[src/rtl/legv8_dmem_ctrl_if.sv]
// legv8_dmem_ctrl_if: request/response handshake bundle between the memory stage and the data RAM controller
interface legv8_dmem_ctrl_if #(parameter int DATA_W = 64);
    logic              req_valid;
    logic              req_ready;
    logic              req_write;
    logic [63:0]       req_addr;
    logic [DATA_W-1:0] req_wdata;
    logic              resp_valid;
    logic              resp_ready;
    logic [DATA_W-1:0] resp_rdata;
    logic              resp_err;
    logic              resp_write;
    modport master(
        output req_valid, req_write, req_addr, req_wdata, resp_ready,
        input  req_ready, resp_valid, resp_rdata, resp_err, resp_write
    );
    modport slave(
        input  req_valid, req_write, req_addr, req_wdata, resp_ready,
        output req_ready, resp_valid, resp_rdata, resp_err, resp_write
    );
endinterface

[src/rtl/legv8_dmem_ctrl.sv]
// legv8_dmem_ctrl: LEGv8 data RAM initiator; one load/store in flight with alignment and range checking
module legv8_dmem_ctrl #(
    parameter int ADDR_BITS = 8,
    parameter int DATA_W    = 64
) (
    input  logic                 clock,
    input  logic                 reset,
    legv8_dmem_ctrl_if.slave     bus,
    output logic [ADDR_BITS-1:0] ram_address,
    output logic [DATA_W-1:0]    ram_in,
    output logic                 ram_writeEn,
    input  logic [DATA_W-1:0]    ram_out
);
    typedef enum logic [1:0] {IDLE, ACCESS, RESP} state_t;
    state_t               state_q, state_d;
    logic [ADDR_BITS-1:0] addr_q, addr_d;
    logic [DATA_W-1:0]    wdata_q, wdata_d;
    logic [DATA_W-1:0]    rdata_q, rdata_d;
    logic                 write_q, write_d;
    logic                 err_q, err_d;
    logic                 fault;
    assign fault = (bus.req_addr[2:0] != 3'd0) || (bus.req_addr[63:ADDR_BITS+3] != '0);
    always_comb begin
        state_d = state_q;
        addr_d  = addr_q;
        wdata_d = wdata_q;
        rdata_d = rdata_q;
        write_d = write_q;
        err_d   = err_q;
        case (state_q)
            IDLE: if (bus.req_valid) begin
                addr_d  = bus.req_addr[ADDR_BITS+2:3];
                wdata_d = bus.req_wdata;
                write_d = bus.req_write;
                err_d   = fault;
                rdata_d = '0;
                state_d = fault ? RESP : ACCESS;
            end
            ACCESS: begin
                rdata_d = write_q ? '0 : ram_out;
                err_d   = 1'b0;
                state_d = RESP;
            end
            RESP: state_d = bus.resp_ready ? IDLE : RESP;
            default: state_d = IDLE;
        endcase
    end
    always_ff @(posedge clock or posedge reset) begin
        if (reset) begin
            state_q <= IDLE;
            addr_q  <= '0;
            wdata_q <= '0;
            rdata_q <= '0;
            write_q <= 1'b0;
            err_q   <= 1'b0;
        end else begin
            state_q <= state_d;
            addr_q  <= addr_d;
            wdata_q <= wdata_d;
            rdata_q <= rdata_d;
            write_q <= write_d;
            err_q   <= err_d;
        end
    end
    // write enable decodes straight off the state register so async reset kills it at once
    assign ram_writeEn    = (state_q == ACCESS) && write_q;
    assign ram_address    = addr_q;
    assign ram_in         = wdata_q;
    assign bus.req_ready  = state_q == IDLE;
    assign bus.resp_valid = state_q == RESP;
    assign bus.resp_rdata = rdata_q;
    assign bus.resp_err   = err_q;
    assign bus.resp_write = write_q;
endmodule

[src/flat_wrapper.sv]
// flat-port wrapper written by rule: the top's interface ports become plain ports
module legv8_dmem_ctrl_flat 
#(
    parameter int ADDR_BITS = 8,
    parameter int DATA_W    = 64
)
  (clock, reset, ram_address, ram_in, ram_writeEn, ram_out, bus_req_valid, bus_req_write, bus_req_addr, bus_req_wdata, bus_resp_ready, bus_req_ready, bus_resp_valid, bus_resp_rdata, bus_resp_err, bus_resp_write);
  legv8_dmem_ctrl_if #(.DATA_W(DATA_W)) bus_i ();
  input  logic clock;
  input  logic reset;
  output logic [ADDR_BITS-1:0] ram_address;
  output logic [DATA_W-1:0] ram_in;
  output logic ram_writeEn;
  input  logic [DATA_W-1:0] ram_out;
  input wire logic [$bits(bus_i.req_valid)-1:0] bus_req_valid;
  input wire logic [$bits(bus_i.req_write)-1:0] bus_req_write;
  input wire logic [$bits(bus_i.req_addr)-1:0] bus_req_addr;
  input wire logic [$bits(bus_i.req_wdata)-1:0] bus_req_wdata;
  input wire logic [$bits(bus_i.resp_ready)-1:0] bus_resp_ready;
  output wire logic [$bits(bus_i.req_ready)-1:0] bus_req_ready;
  output wire logic [$bits(bus_i.resp_valid)-1:0] bus_resp_valid;
  output wire logic [$bits(bus_i.resp_rdata)-1:0] bus_resp_rdata;
  output wire logic [$bits(bus_i.resp_err)-1:0] bus_resp_err;
  output wire logic [$bits(bus_i.resp_write)-1:0] bus_resp_write;
  assign bus_i.req_valid = bus_req_valid;
  assign bus_i.req_write = bus_req_write;
  assign bus_i.req_addr = bus_req_addr;
  assign bus_i.req_wdata = bus_req_wdata;
  assign bus_i.resp_ready = bus_resp_ready;
  assign bus_req_ready = bus_i.req_ready;
  assign bus_resp_valid = bus_i.resp_valid;
  assign bus_resp_rdata = bus_i.resp_rdata;
  assign bus_resp_err = bus_i.resp_err;
  assign bus_resp_write = bus_i.resp_write;
  legv8_dmem_ctrl #(.ADDR_BITS(ADDR_BITS), .DATA_W(DATA_W)) u_core (.clock(clock), .reset(reset), .bus(bus_i), .ram_address(ram_address), .ram_in(ram_in), .ram_writeEn(ram_writeEn), .ram_out(ram_out));
endmodule
[config.mk]
export PLATFORM = ihp-sg13g2
export DESIGN_NAME = legv8_dmem_ctrl_flat
export DESIGN_NICKNAME = d
export VERILOG_FILES = /design/src/rtl/legv8_dmem_ctrl_if.sv /design/src/rtl/legv8_dmem_ctrl.sv /design/src/flat_wrapper.sv
export SDC_FILE = /design/constraint.sdc
export NUM_CORES = 1
export LEC_CHECK = 0
export BUFFER_PORTS_ARGS = -buffer_cell sg13g2_buf_2
export CAP_MARGIN = 40
export CORE_MARGIN = 25
export CORE_UTILIZATION = 50
export CTS_BUF_LIST = sg13g2_buf_4 sg13g2_buf_8
export DETAILED_ROUTE_END_ITERATION = 10
export PLACE_DENSITY_LB_ADDON = 0.25
export SLEW_MARGIN = 25
export SYNTH_ARGS = -nofsm -noshare
export SYNTH_HDL_FRONTEND = slang
export SYNTH_SLANG_ARGS = --single-unit
[constraint.sdc]
create_clock -name clock -period 8.1 [get_ports clock]
set_input_delay 2.025 -clock clock [delete_from_list [all_inputs] [get_ports clock]]
set_output_delay 2.025 -clock clock [all_outputs]
set_load 0.05 [all_outputs]
## After elaboration in Yosys (flattened, before gate mapping)

Cells that the tools add are included.

| operators by class | value |
|---|---|
| add/sub/neg operators | 0 |
| $mul | 0 |
| divide/modulo/power cells | 0 |
| $lt $le $gt $ge | 0 |
| eq/ne operators | 3 |
| shift-type cells | 0 |
| muxes and demuxes | 9 |
| bitwise operators | 0 |
| reductions and logical operators | 8 |

Operators by type and width:

| cell | count |
|---|---|
| 64-bit two-way mux | 2 |
| 64-bit case mux with 2 select lines | 1 |
| 53-bit nonzero test | 1 |
| 2-bit two-way mux | 3 |
| 2-bit case mux with 3 select lines | 1 |
| 2-bit AND reduction | 2 |
| 3-bit nonzero test | 1 |
| 2-bit by 1-bit == test with 1-bit output, second input constant | 1 |
| 2-bit == test, second input constant | 1 |
| 2-bit zero test | 1 |
| 2-bit inequality test, second input constant | 1 |
| 1-bit case mux with 2 select lines | 1 |
| 2-bit nonzero test | 1 |
| 1-bit logical AND | 1 |
| 1-bit logical OR | 1 |
| 1-bit two-way mux | 1 |

| word-level totals | value |
|---|---|
| flip-flop bits (word level) | 140 |
| latch bits | 0 |
| memory bits (writable) | 0 |
| ROM bits | 0 |
| bits of input ports | 197 |
| output and inout port bits | 141 |
| logic and storage cells | 26 |
| memories | 0 |

## Longest topological paths before layout

| logic depth | value |
|---|---|
| depth after elaboration | 5 |
| mapped depth | 6 |
| depth with buffers taken out | 4 |

## Worst setup path after synthesis

Ideal clock, no wire load.

| timing path | value |
|---|---|
| kind | input port to flip-flop |
| start point | input port bus_req_addr[17] |
| end point | register u_core.state_q[0] |
| setup time | 0.121 ns |
| arrival time | 2.596 ns |
| slack | 5.382 ns |
| cell stages on the path | 4 |
| path buffers | 0 |
| path through | nor4_2 -> nand4_1 -> nor4_2 -> nor2b_1 |

| between the ends | value |
|---|---|
| cells in the longest elaborated chain, start to end | 5 |

Ends and longest elaborated chain:

| what | RTL line | RTL |
|---|---|---|
| from (decl) | flat_wrapper.sv:17 | `input wire logic [$bits(bus_i.req_addr)-1:0] bus_req_addr;` |
| 53-bit nonzero test | legv8_dmem_ctrl.sv:22 | `assign fault = (bus.req_addr[2:0] != 3'd0) \|\| (bus.req_addr[63:ADDR_BITS+3] != '0);` |
| 1-bit logical OR | legv8_dmem_ctrl.sv:22 |  |
| 2-bit two-way mux | legv8_dmem_ctrl.sv:37 | `state_d = fault ? RESP : ACCESS;` |
| 2-bit two-way mux | legv8_dmem_ctrl.sv:31 | `IDLE: if (bus.req_valid) begin` |
| 2-bit case mux with 3 select lines | legv8_dmem_ctrl.sv:30 | `case (state_q)` |
| to (signal assigned) | legv8_dmem_ctrl.sv:57 | `state_q <= state_d;` |
| to (decl) | legv8_dmem_ctrl.sv:15 | `state_t state_q, state_d;` |

No other way between the ends. The select of a mux whose other input is x is not followed.
A chain may end at the register's enable or synchronous reset.

## Worst setup path after layout

| timing path | value |
|---|---|
| start point | input port bus_req_valid |
| end point | register u_core.addr_q[1], in the netlist u_core.ram_address[1] |

| between the ends | value |
|---|---|
| cells in the longest elaborated chain, start to end | 1 |

Ends and longest elaborated chain:

| what | RTL line | RTL |
|---|---|---|
| from (decl) | flat_wrapper.sv:15 | `input wire logic [$bits(bus_i.req_valid)-1:0] bus_req_valid;` |
| 2-bit AND reduction (no source line) | - |  |
| to (signal assigned) | legv8_dmem_ctrl.sv:58 | `addr_q <= addr_d;` |
| to (decl) | legv8_dmem_ctrl.sv:16 | `logic [ADDR_BITS-1:0] addr_q, addr_d;` |

No other way between the ends.

==> metrics <==
WP depth 8; Hold Vio Cnt, Final 0; latest clock arrival within the worst-skew pair roughly 0.30 ns; violated checks fanout limit; FF-to-FF End u_core.ram_address[1]; CP most frequent cell buf_1; Pwr Total 2.06 mW; post-cts sizing count 0; crit path buf inv count 6; worst vdd ir 2.39 mV; share of cells above drive strength 1 about half; Routed Antenna Nets 0; via count about 4600; largest net degree at the start of global routing 17; WL final about 28000 um; Post-CTS Setup Bufs 0; GRT Resource Usage Total 10.1%; Final min period ~3.4 ns; Wirelength per Cell between 30 and 40 um; crit path kind input pin to flop; PnR worst setup slack around 4.7 ns; Post-Synthesis Cells ~400; htree depth 5; most common cell in the netlist dfrbpq_1; Place WS 4.41 ns; initial antenna violation count 0; I/O Pins roughly 340; RSZ-0062 raised after global routing no; worst path required time 8.28 ns; Well Taps 0; max-fanout violation count 1; die area between 30000 and 40000 um2; clock buffer depth 3; Die Y around 190 um; total CTS buffers around 50; Worst Setup End Kind flop; Reg2Reg Setup Slack ~6.2 ns; Rows 36; PwrDens about 140 nW/um2; critical path's top delay family buffers and inverters; Synth Warn # 1; flops & latches, synth 140; vias in the first global route 4990; Arr. time, crit path about 3.6 ns; CP max stage cell buf_1; Placed Instance Area 13100 um2; worst hold path class flop to flop; Final Setup Violations 0; Core Region roughly 19000 um2; area of the multi-input gates 2430 um2; hold path startpoint u_core.bus.resp_err; largest cells by area after synthesis dfrbpq_1 69%, mux2_1 13%, a22oi_1 7.1%; sequential area share after synthesis about 69%; Worst setup SP type input pin; Tcrit/Tclk final about two fifths; CP Launch Point bus_req_valid; R2R cell count 8; CTS tree done; worst relative slew slack between 80% and 90%; Initial Utilization between 50% and 60%; max_cap viols 0; synthesized cell area slightly below 10000 um2; FMAX slightly below 300 MHz; nets@finish about 1000; fin. max-slew vios 0; CTS clock-pin slew for the worst setup and hold paths roughly 0.020 ns; Sink Count between 100 and 150; area growth from synthesis to layout 44.8%; Seq. cell area about 7000 um2; crit path to u_core.ram_address[1]; Overflow after GRT 0; crit-path cells buf_2, nand2_1, buf_1, buf_1, buf_1, buf_1, buf_1, mux2_1; Least-Margin Pin Slew around 0.41 ns; Clock Skew 0.00427 ns; Top FF cell, synth dfrbpq_1; outcome complete, but fails checks; total of fill cells in the finished design between 700 and 800; IO buf count 337; setup_tns 0 ns; cell area after layout roughly 14000 um2; post-synth net total ~590; most frequent cells after synthesis 140 x dfrbpq_1, 73 x mux2_1, 67 x inv_1; Final Util between 70% and 80%; worst reg2reg startpoint u_core.state_q[0]; post-synth top area share a little over two thirds; Pleak 422 nW; CTS Hold Buffers Added 0; leading area contributor after synthesis dfrbpq_1; # DRC 0; Die W between 150 and 200 um; root buf cell buf_8; Avg Cell Area, Syn roughly 25 um2; HPWL after DPL 24000 um; first-pass GRT wire length 39800 um; first drt pass iteration count 4; number of diodes 0; Initial DRC Count about 310; Worst Path Max Fanout 8; post-synth cell types 18; gpl congestion between 0.6 and 0.7; vias per cell between 5 and 6; CP peak stage delay approximately 0.26 ns
[final cells by class]
| type | instances | share of cell area, % |
|---|---|---|
| Clock inverter | 12 | 0.456 |
| Sequential cell | 140 | 47.9 |
| Timing Repair Buffer | 389 | 24.0 |
| Inverter | 67 | 2.55 |
| Multi-Input combinational cell | 167 | 17.0 |
| Clock buffer | 49 | 8.07 |
[power by group]
part / total [mW] / internal, mW / switching [mW]
Combinational: 0.330 / 0.119 / 0.211
Clock: 0.664 / 0.446 / 0.218
Sequential: 1.06 / 1.03 / 0.0291
Total: 2.06 / 1.60 / 0.458
[kinds of logic (layout without fill, tap and decap cells)]
group / after synthesis / count (layout) / share of synthesized area [%]
muxes: 73 / 73 / 13.4
DFF: 140 / 140 / 69.4
and+or+nand+nor: 27 / 27 / 3.89
buffers and inverters: 89 / 517 / 6.00
AOI/OAI and AO/OA: 67 / 67 / 7.32
[layout by cell type (no fill, tap or decap)]
master	instances
nand2b_1	1
dfrbpq_1	140
nor4_1	5
nand2_1	3
nor2b_1	1
a22oi_1	65
mux2_1	73
buf_8	49
nor3_1	1
buf_2	337
o21ai_1	2
buf_1	52
nor2_2	1
nor2_1	1
nor4_2	10
nand4_1	3
inv_1	79
and3_1	1
[worst min-delay path by stage]
stage,end,slack (ns),cells past startpoint
6_report,u_core.bus.resp_err,0.30,2
5_1_grt,u_core.bus.resp_err,0.31,2
4_1_cts,u_core.bus.resp_err,0.30,2
3_5_place_dp,u_core.bus.resp_err,0.29,2
3_3_place_gp,u_core.bus.resp_err,0.27,2
2_1_floorplan,u_core.bus.resp_err,0.41,2
[worst reg2reg max path, stage by stage (launching register included)]
cell,delay (ns)
dfrbpq_1,0.22
nor2_2,0.07
nand2_1,0.13
buf_1,0.18
buf_1,0.22
buf_1,0.24
buf_1,0.24
buf_1,0.26
mux2_1,0.21
[per-layer routing]
| layer | part of all wire, % | wire length, um | track usage [%] |
|---|---|---|---|
| Metal4 | 0.88 | 249 | 0 |
| Metal3 | 45 | 12900 | 16.4 |
| Metal2 | 54 | 15200 | 25.1 |
| Metal5 | 0.018 | 5 | 0 |
[registers in the layout (all words and copies together), names as in the netlist]
| signal | flops |
|---|---|
| u_core.ram_address | 8 |
| u_core.bus.resp_err | 1 |
| u_core.ram_in | 64 |
| u_core.bus.resp_write | 1 |
| u_core.bus.resp_rdata | 64 |
| u_core.state_q | 2 |
[stage by stage]
step                instances  hold WS [ns]
floorplan                 396         0.406
global placement          763         0.275
detailed placement        763         0.290
CTS                       824         0.297
global route              824         0.313
finish                    824         0.295
No activity file was read; power rests on OpenSTA's default activity.
